$ cat src/rtl/load_store_unit_if.sv
// Request and data-memory signal bundle for the load/store unit.
// The slave modport is the unit's view; the master modport drives it.
interface load_store_unit_if #(
    parameter int DATA_WIDTH = 64
) ();
    logic                  i_req_valid;
    logic                  o_req_ready;
    logic                  i_is_store;
    logic [2:0]            i_funct3;
    logic [DATA_WIDTH-1:0] i_addr;
    logic [DATA_WIDTH-1:0] i_store_data;
    logic                  o_done;
    logic [DATA_WIDTH-1:0] o_load_data;
    logic                  o_misaligned;
    logic                  o_illegal;
    logic                  o_mem_req;
    logic                  o_mem_we;
    logic [DATA_WIDTH-1:0] o_mem_addr;
    logic [DATA_WIDTH-1:0] o_mem_wdata;
    logic [7:0]            o_mem_be;
    logic                  i_mem_ack;
    logic [DATA_WIDTH-1:0] i_mem_rdata;

    modport slave (
        input  i_req_valid, i_is_store, i_funct3, i_addr, i_store_data,
        input  i_mem_ack, i_mem_rdata,
        output o_req_ready, o_done, o_load_data, o_misaligned, o_illegal,
        output o_mem_req, o_mem_we, o_mem_addr, o_mem_wdata, o_mem_be
    );

    modport master (
        output i_req_valid, i_is_store, i_funct3, i_addr, i_store_data,
        output i_mem_ack, i_mem_rdata,
        input  o_req_ready, o_done, o_load_data, o_misaligned, o_illegal,
        input  o_mem_req, o_mem_we, o_mem_addr, o_mem_wdata, o_mem_be
    );
endinterface

$ cat src/rtl/load_store_unit.sv
// Memory stage: one aligned load/store per request over a req/ack port,
// with byte-lane alignment, sign/zero extension and fault reporting.
module load_store_unit #(
    parameter int DATA_WIDTH = 64
) (
    input logic                i_clk,
    input logic                i_rst_n,
    load_store_unit_if.slave   bus
);
    typedef enum logic [1:0] {IDLE, MEM, DONE} state_t;

    state_t                r_state;
    logic                  r_req_ready;
    logic                  r_done;
    logic                  r_misaligned;
    logic                  r_illegal;
    logic                  r_mem_req;
    logic                  r_mem_we;
    logic [DATA_WIDTH-1:0] r_mem_addr;
    logic [DATA_WIDTH-1:0] r_mem_wdata;
    logic [7:0]            r_mem_be;
    logic [DATA_WIDTH-1:0] r_load_data;
    logic [2:0]            r_funct3;
    logic [2:0]            r_addr_lo;

    logic                  w_illegal;
    logic                  w_misaligned;
    logic [7:0]            w_size_mask;
    logic [7:0]            w_be;
    logic [DATA_WIDTH-1:0] w_wdata;
    logic [DATA_WIDTH-1:0] w_shifted;
    logic [DATA_WIDTH-1:0] w_extended;
    logic                  w_sext;

    // Request decode works on the live inputs so the fault/MEM decision is made in the accept cycle.
    always_comb begin
        w_illegal = bus.i_is_store ? bus.i_funct3[2] : (bus.i_funct3 == 3'b111);
        case (bus.i_funct3[1:0])
            2'b00:   begin w_size_mask = 8'h01; w_misaligned = 1'b0;                end
            2'b01:   begin w_size_mask = 8'h03; w_misaligned = bus.i_addr[0];        end
            2'b10:   begin w_size_mask = 8'h0F; w_misaligned = |bus.i_addr[1:0];     end
            default: begin w_size_mask = 8'hFF; w_misaligned = |bus.i_addr[2:0];     end
        endcase
        w_be    = w_size_mask << bus.i_addr[2:0];
        w_wdata = bus.i_store_data << {bus.i_addr[2:0], 3'b000};
    end

    // Load extraction uses the captured size/offset since the request inputs are no longer held.
    always_comb begin
        w_shifted = bus.i_mem_rdata >> {r_addr_lo, 3'b000};
        w_sext    = ~r_funct3[2];
        case (r_funct3[1:0])
            2'b00:   w_extended = {{(DATA_WIDTH-8){w_sext & w_shifted[7]}},   w_shifted[7:0]};
            2'b01:   w_extended = {{(DATA_WIDTH-16){w_sext & w_shifted[15]}}, w_shifted[15:0]};
            2'b10:   w_extended = {{(DATA_WIDTH-32){w_sext & w_shifted[31]}}, w_shifted[31:0]};
            default: w_extended = w_shifted;
        endcase
    end

    always_ff @(posedge i_clk) begin
        if (!i_rst_n) begin
            r_state      <= IDLE;
            r_req_ready  <= 1'b0;
            r_done       <= 1'b0;
            r_misaligned <= 1'b0;
            r_illegal    <= 1'b0;
            r_mem_req    <= 1'b0;
            r_mem_we     <= 1'b0;
            r_mem_addr   <= '0;
            r_mem_wdata  <= '0;
            r_mem_be     <= '0;
            r_load_data  <= '0;
            r_funct3     <= '0;
            r_addr_lo    <= '0;
        end else begin
            case (r_state)
                IDLE: begin
                    r_req_ready <= 1'b1;
                    if (bus.i_req_valid && r_req_ready) begin
                        r_req_ready <= 1'b0;
                        r_funct3    <= bus.i_funct3;
                        r_addr_lo   <= bus.i_addr[2:0];
                        if (w_illegal || w_misaligned) begin
                            r_state      <= DONE;
                            r_done       <= 1'b1;
                            r_illegal    <= w_illegal;
                            r_misaligned <= ~w_illegal & w_misaligned;
                        end else begin
                            r_state     <= MEM;
                            r_mem_req   <= 1'b1;
                            r_mem_we    <= bus.i_is_store;
                            r_mem_addr  <= {bus.i_addr[DATA_WIDTH-1:3], 3'b000};
                            r_mem_wdata <= w_wdata;
                            r_mem_be    <= bus.i_is_store ? w_be : 8'h00;
                        end
                    end
                end
                MEM: begin
                    if (bus.i_mem_ack) begin
                        r_state   <= DONE;
                        r_done    <= 1'b1;
                        r_mem_req <= 1'b0;
                        r_mem_we  <= 1'b0;
                        r_mem_be  <= '0;
                        if (!r_mem_we) r_load_data <= w_extended;
                    end
                end
                DONE: begin
                    r_state      <= IDLE;
                    r_done       <= 1'b0;
                    r_illegal    <= 1'b0;
                    r_misaligned <= 1'b0;
                    r_req_ready  <= 1'b1;
                end
                default: r_state <= IDLE;
            endcase
        end
    end

    assign bus.o_req_ready  = r_req_ready;
    assign bus.o_done       = r_done;
    assign bus.o_load_data  = r_load_data;
    assign bus.o_misaligned = r_misaligned;
    assign bus.o_illegal    = r_illegal;
    assign bus.o_mem_req    = r_mem_req;
    assign bus.o_mem_we     = r_mem_we;
    assign bus.o_mem_addr   = r_mem_addr;
    assign bus.o_mem_wdata  = r_mem_wdata;
    assign bus.o_mem_be     = r_mem_be;
endmodule

$ cat src/flat_wrapper.sv
// flat-port wrapper written by rule: the top's interface ports become plain ports
module load_store_unit_flat 
#(
    parameter int DATA_WIDTH = 64
)
  (i_clk, i_rst_n, bus_i_req_valid, bus_i_is_store, bus_i_funct3, bus_i_addr, bus_i_store_data, bus_i_mem_ack, bus_i_mem_rdata, bus_o_req_ready, bus_o_done, bus_o_load_data, bus_o_misaligned, bus_o_illegal, bus_o_mem_req, bus_o_mem_we, bus_o_mem_addr, bus_o_mem_wdata, bus_o_mem_be);
  load_store_unit_if #(.DATA_WIDTH(DATA_WIDTH)) bus_i ();
  input logic i_clk;
  input logic i_rst_n;
  input wire logic [$bits(bus_i.i_req_valid)-1:0] bus_i_req_valid;
  input wire logic [$bits(bus_i.i_is_store)-1:0] bus_i_is_store;
  input wire logic [$bits(bus_i.i_funct3)-1:0] bus_i_funct3;
  input wire logic [$bits(bus_i.i_addr)-1:0] bus_i_addr;
  input wire logic [$bits(bus_i.i_store_data)-1:0] bus_i_store_data;
  input wire logic [$bits(bus_i.i_mem_ack)-1:0] bus_i_mem_ack;
  input wire logic [$bits(bus_i.i_mem_rdata)-1:0] bus_i_mem_rdata;
  output wire logic [$bits(bus_i.o_req_ready)-1:0] bus_o_req_ready;
  output wire logic [$bits(bus_i.o_done)-1:0] bus_o_done;
  output wire logic [$bits(bus_i.o_load_data)-1:0] bus_o_load_data;
  output wire logic [$bits(bus_i.o_misaligned)-1:0] bus_o_misaligned;
  output wire logic [$bits(bus_i.o_illegal)-1:0] bus_o_illegal;
  output wire logic [$bits(bus_i.o_mem_req)-1:0] bus_o_mem_req;
  output wire logic [$bits(bus_i.o_mem_we)-1:0] bus_o_mem_we;
  output wire logic [$bits(bus_i.o_mem_addr)-1:0] bus_o_mem_addr;
  output wire logic [$bits(bus_i.o_mem_wdata)-1:0] bus_o_mem_wdata;
  output wire logic [$bits(bus_i.o_mem_be)-1:0] bus_o_mem_be;
  assign bus_i.i_req_valid = bus_i_req_valid;
  assign bus_i.i_is_store = bus_i_is_store;
  assign bus_i.i_funct3 = bus_i_funct3;
  assign bus_i.i_addr = bus_i_addr;
  assign bus_i.i_store_data = bus_i_store_data;
  assign bus_i.i_mem_ack = bus_i_mem_ack;
  assign bus_i.i_mem_rdata = bus_i_mem_rdata;
  assign bus_o_req_ready = bus_i.o_req_ready;
  assign bus_o_done = bus_i.o_done;
  assign bus_o_load_data = bus_i.o_load_data;
  assign bus_o_misaligned = bus_i.o_misaligned;
  assign bus_o_illegal = bus_i.o_illegal;
  assign bus_o_mem_req = bus_i.o_mem_req;
  assign bus_o_mem_we = bus_i.o_mem_we;
  assign bus_o_mem_addr = bus_i.o_mem_addr;
  assign bus_o_mem_wdata = bus_i.o_mem_wdata;
  assign bus_o_mem_be = bus_i.o_mem_be;
  load_store_unit #(.DATA_WIDTH(DATA_WIDTH)) u_core (.i_clk(i_clk), .i_rst_n(i_rst_n), .bus(bus_i));
endmodule
$ cat config.mk
export PLATFORM = asap7
export DESIGN_NAME = load_store_unit_flat
export DESIGN_NICKNAME = d
export VERILOG_FILES = /design/src/rtl/load_store_unit_if.sv /design/src/rtl/load_store_unit.sv /design/src/flat_wrapper.sv
export SDC_FILE = /design/constraint.sdc
export NUM_CORES = 1
export LEC_CHECK = 0
export BUFFER_PORTS_ARGS = -buffer_cell BUFx2_ASAP7_75t_R
export CAP_MARGIN = 20
export CORE_MARGIN = 3
export CORE_UTILIZATION = 55
export CORNER = WC
export CTS_BUF_LIST = BUFx4_ASAP7_75t_R BUFx8_ASAP7_75t_R
export CTS_CLUSTER_DIAMETER = 8
export DETAILED_ROUTE_END_ITERATION = 12
export PLACE_DENSITY = 0.83
export SYNTH_ARGS = -nofsm -noshare
export SYNTH_HDL_FRONTEND = slang
export SYNTH_SLANG_ARGS = --single-unit
$ cat constraint.sdc
# times in ps, capacitances in fF
create_clock -name i_clk -period 520 [get_ports i_clk]
set_input_delay 104 -clock i_clk [delete_from_list [all_inputs] [get_ports i_clk]]
set_output_delay 104 -clock i_clk [all_outputs]
set_load 5 [all_outputs]
==> impl_summary.md, run 1 <==
Die
During I/O placement, the number of pins put on the boundary was 406. Measured along the y axis, the die boundary spans ~25 µm. The core outline area is around 370 µm². The die area is 647 µm². The die span in x is 25.4 µm. The floorplan has 71 rows. The initial standard-cell utilization of the core is roughly 56%.

Clock tree
The clock tree from TritonCTS is done. In this run the clock root is driven by a BUFx4_ASAP7_75t_R. The H-tree level count is 1. The insertion delay to the later sink of the worst-skew pair is 152 ps. Gates resized during post-CTS repair numbered 0. Clock-pin slew was measured on the worst setup and hold paths at 23 ps.

The number of buffers created by CTS is 28. The number of clock sinks seen by CTS is 211. In this run the deepest clock path goes through 3 buffers.

Route
Wires add up to ~6400 µm. Summing over every cut layer, the via total after detailed routing is 17,400. In the routed design, unresolved DRC markers number 0.

The first-pass detailed-route iteration total is 4. The number of nets still failing antenna checks after routing is 0. For this block, the initial DRC count from the detailed router was about 660.

Dividing the detail-routed wire length by the instance count gives 2.94 µm. Using the TritonRoute via totals, the vias-per-cell ratio works out to between 8 and 9.

STA
The remaining max-slew budget at the tightest pin is 26.7%. The shortest period the worst path allows is approximately 500 ps. The final worst clock skew is 13.3 ps. Hold timing on the final database bottoms out at a slack of about 22 ps. The peak clock frequency supported by timing is 1980 MHz. At the pin with the least slew margin, the transition time is about 230 ps. Setup repair after global routing left no endpoint under its margin. Dividing the final minimum period by the clock period gives a little over nine tenths. The final max-slew violation count came to 0. The final count of hold timing violations is 0.

Setup violations remaining at the end of the flow were counted as 0. In the final timing run, aggregate negative setup slack is 0 ps.

Global route
The number of global-route vias before repair came to 15,500. The total routing usage reported by global routing is between 10% and 20%. The first global-routing pass estimated a little over 9000 µm of wire. The remaining global-route overflow is 0. The pin count of the biggest net entering global routing is 75.

Synthesis
The share of the synthesized area in the top cell type is between 20% and 30%. The total number of yosys warnings is 1. After synthesis, the share of flip-flops with an asynchronous set or reset is 0%.

After synthesis, the mean cell area works out to approximately 0.12 µm². Sorting the synthesized cells by area gives the leading types as DFFHQNx1_ASAP7_75t_R 30%, OA211x2_ASAP7_75t_R 13%, BUFx2_ASAP7_75t_R 8.0%, INVx1_ASAP7_75t_R 6.3%, OA31x2_ASAP7_75t_R 5.9%. By count the netlist is led by 298 x INVx1_ASAP7_75t_R, 229 x BUFx2_ASAP7_75t_R, 226 x OA211x2_ASAP7_75t_R.

The portion of the post-synthesis area used by sequential elements is between 20% and 30%. The netlist uses 34 different library cells. The mapped cell area is between 200 and 250 µm². Synthesis produced a netlist whose cell count is between 1,500 and 2,000. The most used flip-flop cell after synthesis is DFFHQNx1_ASAP7_75t_R. The count of state elements after synthesis is 211. The biggest area consumer among synthesized cells is DFFHQNx1_ASAP7_75t_R. The most common cell in the netlist is INVx1_ASAP7_75t_R.

Placed design
The port buffer count is between 400 and 500. The placed instances occupy a cell area of roughly 230 µm². The final weighted congestion in routability-driven placement is just over 0.6. The placed wire-length estimate after detailed placement is 5030 µm.

Power and ir drop
The net switching share of the total power is about 29%. The cell internal power dissipation is approximately 700 µW. The part of the total power dissipated in sequential elements is approximately two fifths.

The largest vdd supply drop is 1.48 mV. The clock power share is 34.1%. For this design the static power due to leakage is 3150 nW.

In this run the power spent charging and discharging nets is approximately 280 µW. In this run the power density over the cells is 4210 nW/µm². Combinational logic is responsible for around a quarter of the overall power. The post-layout total power is approximately 990 µW.

Finish
For this run, the share of the core covered by cells in the final layout is roughly 63%. The final design area excluding fillers is between 200 and 250 µm². The area overhead of the layout relative to synthesis is 13.2%. The number of fillers in the final layout is 1,924.

In the final layout, the share of cells above drive strength 1 is about half. The antenna cell count is 0. The area occupied by registers is between 60 and 70 µm².

The multi-input gate area in the final layout is between 100 and 150 µm². The number of nets in the layout is between 2,000 and 2,500.

Critical path
The termination of the worst setup path is u_core.bus.o_load_data[59]. The cell count of the worst reg-to-reg path is 7. The worst setup path is launched from a flop. The endpoint of the worst register-to-register path is u_core.bus.o_load_data[59]. At the worst endpoint, the arrival time is between 600 and 700 ps.

The peak fanout along the critical path is 21. Tracing the worst setup path back leads to its startpoint at u_core.r_addr_lo[0]. In this run the critical register-to-register path is launched from u_core.r_addr_lo[0]. In this run the register-to-register setup slack is around 16 ps. The cell type of the slowest stage on the worst timing path is DFFHQNx3_ASAP7_75t_R. The maximum single-stage delay on the critical path is 113 ps. The kind of critical path is flop to flop. The category of the worst setup path capture point is a flop. The required time at the worst-slack endpoint is approximately 640 ps. Traced cell by cell, the critical path runs through BUFx2, AND2x2, AOI21x1, OAI22x1, OA21x2, BUFx6f, OA31x2.

Run
Max-cap violations in this run came to 0.

Status
The run finished with clean final reports.

Worst hold path
The tightest min-delay check is of the input pin to flop type.
==> sequential cells by signal, indices dropped and copies added (netlist names), 2 cells and up <==
register,count
u_core.bus.o_load_data,64
u_core.bus.o_mem_wdata,64
u_core.bus.o_mem_addr,61
u_core.bus.o_mem_be,8
u_core.r_addr_lo,3
u_core.r_funct3,3
u_core.r_state,2
==> cells in the final DEF (no fill, tap or decap), drive strengths merged, types with 2 or more instances in the layout <==
| master | netlist | final |
|---|---|---|
| BUF | 262 | 509 |
| INV | 299 | 303 |
| OA211 | 226 | 227 |
| DFFHQN | 211 | 211 |
| NAND2 | 123 | 123 |
| OR3 | 121 | 121 |
| OA21 | 110 | 110 |
| AND2 | 72 | 72 |
| AO21 | 61 | 61 |
| OA31 | 56 | 56 |
| AND3 | 47 | 47 |
| AOI21 | 45 | 45 |
| AOI211 | 30 | 30 |
| AO221 | 27 | 27 |
| AO22 | 16 | 16 |
| OAI21 | 15 | 15 |
| OA33 | 15 | 15 |
| AND4 | 12 | 12 |
| NOR2 | 10 | 10 |
| NOR3 | 8 | 8 |
| OR2 | 7 | 7 |
| TIELO | 1 | 3 |
| AND5 | 2 | 2 |
| AO211 | 2 | 2 |
==> metrics by stage <==
| stage | instances | worst slack (ps) |
|---|---|---|
| global placement | 2127 | 1.05 |
| CTS | 2177 | 15.3 |
| finish | 2179 | 15.6 |
| global route | 2179 | 4.66 |
| floorplan | 1785 | 53.3 |
| detailed placement | 2127 | -7.63 |
==> logic make-up after synthesis <==
group	count (synthesis)	synth area share (%)
AND/OR/NAND/NOR	403	17.4
flip-flops	211	29.6
buffers and inverters	561	16.0
other	1	0.0211
AO/OA/AOI/OAI	607	37.0
==> final cells by class <==
class | instances | area share, %
well taps | 142 | 1.76
multi-input cells | 1011 | 48.1
inverters | 299 | 5.61
flip-flops and latches | 211 | 26.2
clock buffers | 46 | 2.96
tie cells | 3 | 0.0558
clock inverters | 4 | 0.130
repair buffers | 463 | 15.2
==> per-layer routing <==
layer  routed length [µm]  vias to the layer above  track usage (%)
M1                      -                     6522                -
M2                   1810                     9099             20.6
M7                      0                        -                0
M5                    626                        2             6.17
M6                      0                        0                0
M3                   2820                     1481             21.1
M4                   1140                      343             7.18
==> timing repair <==
item                                    4_1_cts  5_1_grt
endpoints found under the hold margin         0        1
endpoints found under the setup margin        0        5
hold buffers                                  0        1
setup buffers                                 0        0
==> critical path, delay by kind of cell, from the launching register on <==
family          cells  cell delay [ps]
compound gates      4              173
buf+inv             2              136
flops               1              113
simple gates        1               45
==> power groups by stage <==
| stage | clock network (mW) | registers (mW) | logic, mW |
|---|---|---|---|
| floorplan | 0 | 0.415 | 0.195 |
| global placement | 0 | 0.417 | 0.243 |
| detailed placement | 0 | 0.417 | 0.245 |
| CTS | 0.340 | 0.404 | 0.246 |
| global route | 0.354 | 0.404 | 0.257 |
| finish | 0.338 | 0.404 | 0.248 |
==> worst min-delay path by stage <==
stage                          startpoint  cells after the start                          to  slack (ps)
6_report                  bus_i_req_valid                      4        u_core.bus.o_illegal          22
5_1_grt               bus_i_store_data[4]                      3   u_core.bus.o_mem_wdata[4]           9
4_1_cts                   bus_i_funct3[2]                      2          u_core.r_funct3[2]           5
3_5_place_dp   u_core.bus.o_mem_wdata[60]                      1  u_core.bus.o_mem_wdata[60]          85
3_3_place_gp    u_core.bus.o_load_data[2]                      1   u_core.bus.o_load_data[2]          86
2_1_floorplan   u_core.bus.o_load_data[0]                      1   u_core.bus.o_load_data[0]          82
Note: power is estimated with default switching activity, not from simulation.
==> run 2, diff against run 1 <==
--- a/config.mk
+++ b/config.mk
@@ -5,6 +5,7 @@
 export SDC_FILE = /design/constraint.sdc
 export NUM_CORES = 1
 export LEC_CHECK = 0
+export ABC_AREA = 1
 export BUFFER_PORTS_ARGS = -buffer_cell BUFx2_ASAP7_75t_R
 export CAP_MARGIN = 20
 export CORE_MARGIN = 3
@@ -13,7 +14,7 @@
 export CTS_BUF_LIST = BUFx4_ASAP7_75t_R BUFx8_ASAP7_75t_R
 export CTS_CLUSTER_DIAMETER = 8
 export DETAILED_ROUTE_END_ITERATION = 12
-export PLACE_DENSITY = 0.83
+export PLACE_DENSITY = 0.89
 export SYNTH_ARGS = -nofsm -noshare
 export SYNTH_HDL_FRONTEND = slang
 export SYNTH_SLANG_ARGS = --single-unit
==> impl_summary.md, run 2 <==
Global route
The number of global-route vias before repair was between 15,000 and 20,000. The total routing usage reported by global routing is roughly 11%. Summed over all layers, the global routing overflow is 0. Entering global routing, the biggest net connects 53 pins.

The first global-routing pass estimated ~9400 µm of wire.

Synthesis
The synthesized area divided by synthesized cell count is roughly 0.12 µm². The total number of yosys warnings is 1. In this run, synthesis produced a sequential element count of 211. The mapped cell area is 210 µm². The portion of the post-synthesis area used by sequential elements is just under 30%. The synthesized design spends more area on one cell type than any other, namely DFFHQNx1_ASAP7_75t_R. The count of distinct cell types in the synthesized netlist is 32. Ranked by total cell area, the synthesized netlist is headed by DFFHQNx1_ASAP7_75t_R 29%, AOI21x1_ASAP7_75t_R 11%, OAI21x1_ASAP7_75t_R 8.7%, AO21x1_ASAP7_75t_R 7.7%, INVx1_ASAP7_75t_R 5.8%. The most common cell in the netlist is INVx1_ASAP7_75t_R.

The proportion of synthesized flip-flops having asynchronous set or reset is 0%. In the synthesized netlist, the cells that appear most often are 277 x INVx1_ASAP7_75t_R, 211 x DFFHQNx1_ASAP7_75t_R, 204 x AOI21x1_ASAP7_75t_R. The cell count after synthesis came out at ~1,800. The most common flop cell mapped by yosys is DFFHQNx1_ASAP7_75t_R.

The share of the synthesized area in the top cell type is slightly below 30%.

STA
Measured against its own limit, the worst slew margin works out to about an eighth. At the pin with the least slew margin, the transition time is 279 ps. The final count of hold timing violations is 0. The worst-case hold slack is 10.9 ps. The routed design could run at a clock period as short as between 400 and 500 ps.

The final max-slew violation count is 0. Of the available clock period, the critical path in the final layout requires 95.3%. The accumulated negative setup slack is 0 ps.

The final setup violation count is 0. Setup repair after global routing left no endpoint under its margin. Between clock sinks in the finished design, the worst skew comes to between 10 and 15 ps. Timing would allow up to slightly above 2000 MHz.

Power and ir drop
After layout, the design draws a total of 1.08 mW. The share of total power dissipated in sequential elements is 38.9%. The total power divided by cell area is around 4400 nW/µm². The total leakage power is 3340 nW. The analysis attributes to net switching a power of around 360 µW. The clock power share is between 30% and 40%.

The internal portion of the total power is ~720 µW. Net switching is about a third of the power. The worst-case IR drop observed on VDD is between 1.5 and 2 mV. Combinational cells account for between 30% and 40% of the total power.

Route
The iteration-0 DRC count of the detailed router is roughly 380. In the detailed route, the total length drawn on M3 is around 2900 µm. The total number of vias is between 15,000 and 20,000. In the routed design, unresolved DRC markers number 0.

After detailed routing, the M4 layer carries between 1000 and 1500 µm of wire. The average wire per standard cell is between 2 and 3 µm. The number of vias per cell is between 7 and 8. In this run the remaining antenna-violating nets after routing total 0. The final routed wirelength across all metal layers is around 6500 µm.

The first detailed-routing pass took 4 iterations. The sum of routed wire segments on M2 is 2000 µm.

Finish
For this run, the post-layout net count is ~2,400. The area overhead of the layout relative to synthesis is 17.8%. The area occupied by registers is roughly 62 µm².

Summing all multi-input logic gate instances after layout gives around 120 µm². The final cell utilization of the core is approximately 66%. The number of fillers in the final layout is between 1,500 and 2,000. The number of non-filler instances in the completed layout is roughly 2,400. 0 antenna diodes ended up in the layout. Of the cells placed in the final design, the portion with a size suffix greater than 1 is 41.3%.

The library cell used most frequently in the layout, excluding fill and tap cells, is BUFx2_ASAP7_75t_R. In the layout the commonest cells are 499 x BUFx2_ASAP7_75t_R, 272 x INVx1_ASAP7_75t_R, 208 x DFFHQNx1_ASAP7_75t_R.

Die
After floorplanning, the core was divided into 71 placement rows. The floorplan step set the die width to 25.6 µm. The die area is around 650 µm². The core outline area is about 370 µm².

The count of boundary I/O pins is 406. The initial standard-cell utilization of the core is ~56%. The vertical die dimension is around 26 µm.

Clock tree
The clock drives 211 sinks. The maximum number of buffers from clock root to sink is 3. TritonCTS built the clock tree. Once the clock tree was built, the resizer swapped 0 gates to a different size. The number of buffers created by CTS is 28. In this run the number of H-tree levels came out at 1. The buffer type at the clock tree root is BUFx4_ASAP7_75t_R. The insertion delay to the later sink of the worst-skew pair is 154 ps.

Clock-pin slew was measured on the worst setup and hold paths at about 24 ps.

Placed design
Once placement completed, the tool counted placed cells totaling between 2,000 and 2,500. The final weighted congestion in routability-driven placement is around 0.6. Input and output buffers added on the ports amount to between 400 and 500. Summed over all nets, the half-perimeter wirelength after detailed placement is between 5000 and 6000 µm.

Status
The run finished with clean final reports.

Critical path
The critical path is of the flop to flop type. The cell count of the worst reg-to-reg path is 7. In this run the worst path has a maximum fanout of 40. The category of the worst setup path capture point is a flop.

STA classifies the critical path startpoint as a flop. For the worst setup path, the data required time is ~670 ps. STA puts the critical path data arrival time at roughly 640 ps.

Worst hold path
The worst hold path passes through 4 cells. The worst hold path belongs to the class input pin to flop.

Run
The max capacitance violation total is 0.
## run 2: logic make-up after synthesis
family,after synthesis,share of synthesized area [%]
buffers and inverters,433,13.5
AND/OR/NAND/NOR,419,19.9
AO/OA/AOI/OAI,731,37.2
flip-flops,211,29.2
XOR/XNOR,1,0.0832
other,1,0.0208
## run 2: worst paths after layout
check                           start                        end  slack (ps)
max               u_core.r_addr_lo[0]  u_core.bus.o_load_data[6]          24
min                    bus_i_addr[14]  u_core.bus.o_mem_addr[14]          11
max reg2reg       u_core.r_addr_lo[0]  u_core.bus.o_load_data[6]          24
min reg2reg  u_core.bus.o_mem_addr[3]   u_core.bus.o_mem_addr[3]          78
## run 2: metal layers
metal / part of all wire (%) / track usage, %
M7: 0 / 0
M6: 0.046 / 0
M5: 8.2 / 5.21
M4: 17 / 6.52
M3: 44 / 21.4
M2: 31 / 23.0
## run 2: repair_timing
item,4_1_cts,5_1_grt
setup buffers,0,0
endpoints found under the setup margin,0,0
hold endpoints to repair,64,10
hold buffers,63,10
## run 2: power by group through the flow
stage | logic (mW) | clock network (mW) | registers, mW
final | 0.329 | 0.331 | 0.421
after global routing | 0.342 | 0.346 | 0.422
after CTS | 0.326 | 0.332 | 0.421
after detailed placement | 0.319 | 0 | 0.433
after global placement | 0.315 | 0 | 0.433
after floorplan | 0.258 | 0 | 0.430
## run 2: metrics by stage
stage / worst slack, ps / area (µm²)
2_1_floorplan: 89.6 / 210
3_3_place_gp: 37.4 / 235
3_5_place_dp: 31.7 / 235
4_1_cts: 29.5 / 247
5_1_grt: 9.24 / 248
6_report: 24.5 / 248
## run 2: layout make-up
cell class	instances	area share (%)
Tie cell	3	0.0529
Inverter	285	5.15
Clock inverter	9	0.453
Tap cell	142	1.67
Multi-Input combinational cell	1151	48.6
Clock buffer	41	2.54
Timing Repair Buffer	542	16.7
Sequential cell	211	24.9
## run 2: critical path, cell delays in order, from the launching register on
cell                  delay, ps
DFFHQNx3_ASAP7_75t_R        152
BUFx6f_ASAP7_75t_R           68
BUFx2_ASAP7_75t_R            68
AND2x2_ASAP7_75t_R           45
AO21x1_ASAP7_75t_R           42
OA21x2_ASAP7_75t_R           39
AND2x2_ASAP7_75t_R           31
OA21x2_ASAP7_75t_R           36
==> run 3, diff against run 2 <==
--- a/config.mk
+++ b/config.mk
@@ -9,12 +9,14 @@
 export BUFFER_PORTS_ARGS = -buffer_cell BUFx2_ASAP7_75t_R
 export CAP_MARGIN = 20
 export CORE_MARGIN = 3
-export CORE_UTILIZATION = 55
+export CORE_UTILIZATION = 45
 export CORNER = WC
 export CTS_BUF_LIST = BUFx4_ASAP7_75t_R BUFx8_ASAP7_75t_R
 export CTS_CLUSTER_DIAMETER = 8
 export DETAILED_ROUTE_END_ITERATION = 12
-export PLACE_DENSITY = 0.89
+export PLACE_DENSITY = 0.76
+export RECOVER_POWER = 25
+export SETUP_SLACK_MARGIN = 5.0
 export SYNTH_ARGS = -nofsm -noshare
 export SYNTH_HDL_FRONTEND = slang
 export SYNTH_SLANG_ARGS = --single-unit
==> impl_summary.md, run 3 (synthesized netlist as in run 2, its figures left out) <==
Status
The run finished with clean final reports.

Route
The detailed router finished its first iteration with 311 violations. The first-pass detailed-route iteration total is 4. In this run the remaining antenna-violating nets after routing total 0. The remaining routing DRC violations is 0. The number of vias per cell is a little over 7. After detailed routing, the total wire length is about 6200 µm. The routed layout has between 15,000 and 20,000 vias.

The average wire per standard cell is 2.69 µm.

Run
Max-cap violations in this run came to 0.

Finish
At the end of the flow, the number of nets in the layout was roughly 2,300. The number of non-filler instances in the completed layout is between 2,000 and 2,500. The post-route netlist has just under 40% of its cells at a drive strength greater than 1.

The number of fillers in the final layout is 2,372. The multi-input gate area in the final layout is roughly 120 µm². In the layout the commonest cells are 426 x BUFx2_ASAP7_75t_R, 273 x INVx1_ASAP7_75t_R, 208 x DFFHQNx1_ASAP7_75t_R.

The sequential cells in the finished layout cover a total of about 60 µm². The area growth from synthesis to layout is 15.4%. The antenna cell count is 0. The most frequent standard cell in the layout excluding fill and tap cells is BUFx2_ASAP7_75t_R. The final cell utilization of the core is between 50% and 60%.

STA
After routing, the total negative slack on setup checks comes to 0 ps. The final worst clock skew is between 9 and 10 ps. Setup repair after global routing left no endpoint under its margin. The final critical-path setup slack is 29.1 ps. The final setup violation count is 0.

The routed design could run at a clock period as short as 491 ps. The peak clock frequency supported by timing is just over 2000 MHz. The final max-slew violation count came to 0.

Dividing the final minimum period by the clock period gives 94.4%. The transition time of the tightest slew-check pin is around 220 ps. The final count of hold timing violations is 0. Hold timing on the final database bottoms out at a slack of between 10 and 15 ps. The remaining max-slew budget at the tightest pin is 30.6%.

Critical path
The peak fanout along the critical path is between 40 and 50. By instance count, the cell type seen most on the critical path is NAND2x2_ASAP7_75t_R. Together, buffers and inverters on the worst path number 4. The worst setup path is captured at a flop. The kind of critical path is flop to flop. Traced cell by cell, the critical path runs through NAND2x2, INVx2, NAND2x1, INVx3, NAND2x2, BUFx6f, BUFx2, AOI21x1. The critical path starts at u_core.r_state[0]. The maximum single-stage delay on the critical path is between 100 and 150 ps. The kind of cell with the highest combined delay along the critical path is buffers and inverters. In this run the critical register-to-register path is launched from u_core.r_state[0]. The required time at the worst-slack endpoint is 635 ps.

STA puts the critical path data arrival time at 606 ps. The worst setup path is launched from a flop. On the critical path, the stage with the largest delay is an instance of DFFHQNx1_ASAP7_75t_R.

Clock tree
In this run the number of H-tree levels came out at 1. The later pin in the worst-skew pair is clocked with a latency of 123 ps. Once the clock tree was built, the setup fixing pass inserted 0 buffers. The number of buffers created by CTS is 28. The quantity of hold-fixing buffers added after cts is 0.

Clock-pin slew was measured on the worst setup and hold paths at 22 ps. TritonCTS built the clock tree. The maximum number of buffers from clock root to sink is 3.

The post-CTS resize count is 0. The cell sitting at the root of the clock tree is a BUFx8_ASAP7_75t_R. The number of clock sinks seen by CTS is 211.

Power and ir drop
Power spread over the standard cell area amounts to about 4400 nW/µm². The total leakage power is around 3300 nW. VDD sags by at most approximately 3 mV.

Die
Measured along the x axis, the die boundary spans roughly 28 µm. The initial standard-cell utilization of the core is between 40% and 50%. The die covers between 700 and 800 µm². The core outline area is between 400 and 500 µm². Measured along the y axis, the die boundary spans 27.6 µm. During I/O placement, the number of pins put on the boundary was approximately 400. The initialized floorplan defines 79 standard-cell rows.

Placed design
Counting tap cells, the placed design contains a total of ~2,300 instances. Once detailed placement completed, the half-perimeter wirelength came to ~5100 µm. The worst setup timing slack at the placement stage is approximately 18 ps. The final weighted congestion in routability-driven placement is slightly below 0.6. In this run the tool buffered the top-level ports with about 400 buffer cells.

Global route
The first global-routing pass estimated around 9000 µm of wire. Entering global routing, the biggest net connects 65 pins. The remaining global-route overflow is 0. Global routing consumed, over all layers together, a little under a tenth of the routing resources. The number of global-route vias before repair is 15,400.

Worst hold path
The worst hold path belongs to the class input pin to flop. In this run the most critical hold path is launched from bus_i_addr[61].
## run 3: cell count changes in the layout (fill, tap and decap cells not counted), moves of 4 or more
cell and delta:
BUFx2_ASAP7_75t_R -73, BUFx3_ASAP7_75t_R -6, BUFx6f_ASAP7_75t_R +6, BUFx4_ASAP7_75t_R -5
BUFx5_ASAP7_75t_R -4, BUFx8_ASAP7_75t_R +4
## run 3: worst register-to-register path: stages, from the launching register on
cell	delay, ps
DFFHQNx1_ASAP7_75t_R	121
NAND2x2_ASAP7_75t_R	44
INVx2_ASAP7_75t_R	25
NAND2x1_ASAP7_75t_R	34
INVx3_ASAP7_75t_R	29
NAND2x2_ASAP7_75t_R	47
BUFx6f_ASAP7_75t_R	72
BUFx2_ASAP7_75t_R	93
AOI21x1_ASAP7_75t_R	18
## run 3: through the flow
stage          total power [mW]  area [µm²]
2_1_floorplan             0.688         210
3_3_place_gp              0.750         235
3_5_place_dp              0.753         235
4_1_cts                    1.08         243
5_1_grt                    1.11         243
6_report                   1.07         243
## run 3: worst paths after layout
path                                to  slack (ps)  depth (start not counted)
min          u_core.bus.o_mem_addr[61]          14                          3
min reg2reg  u_core.bus.o_mem_addr[27]          78                          1
max           u_core.bus.o_mem_addr[9]          29                          8
max reg2reg   u_core.bus.o_mem_addr[9]          29                          8
## run 3: per-layer routing
metal	up-vias	GRT usage, %	routed length [µm]
M1	6480	-	-
M4	298	5.15	885
M7	-	0	0
M2	8759	19.8	2170
M3	1076	16.3	2560
M5	6	5.54	631
M6	2	0	0
## run 3: layout make-up
| cell class | instances | area share, % |
|---|---|---|
| multi-input combinational | 1151 | 49.6 |
| sequential | 211 | 25.4 |
| timing repair buffer | 465 | 14.8 |
| inverter | 285 | 5.26 |
| clock buffer | 40 | 2.67 |
| tap | 158 | 1.90 |
| clock inverter | 9 | 0.384 |
| tie | 3 | 0.0540 |
## run 3: report_power, final
part           switching (mW)  internal, mW  total [mW]  leakage (nW)
combinational           0.192         0.124       0.319          2600
sequential             0.0128         0.408       0.421           548
clock                   0.144         0.192       0.335           131
total                   0.349         0.723        1.07          3280
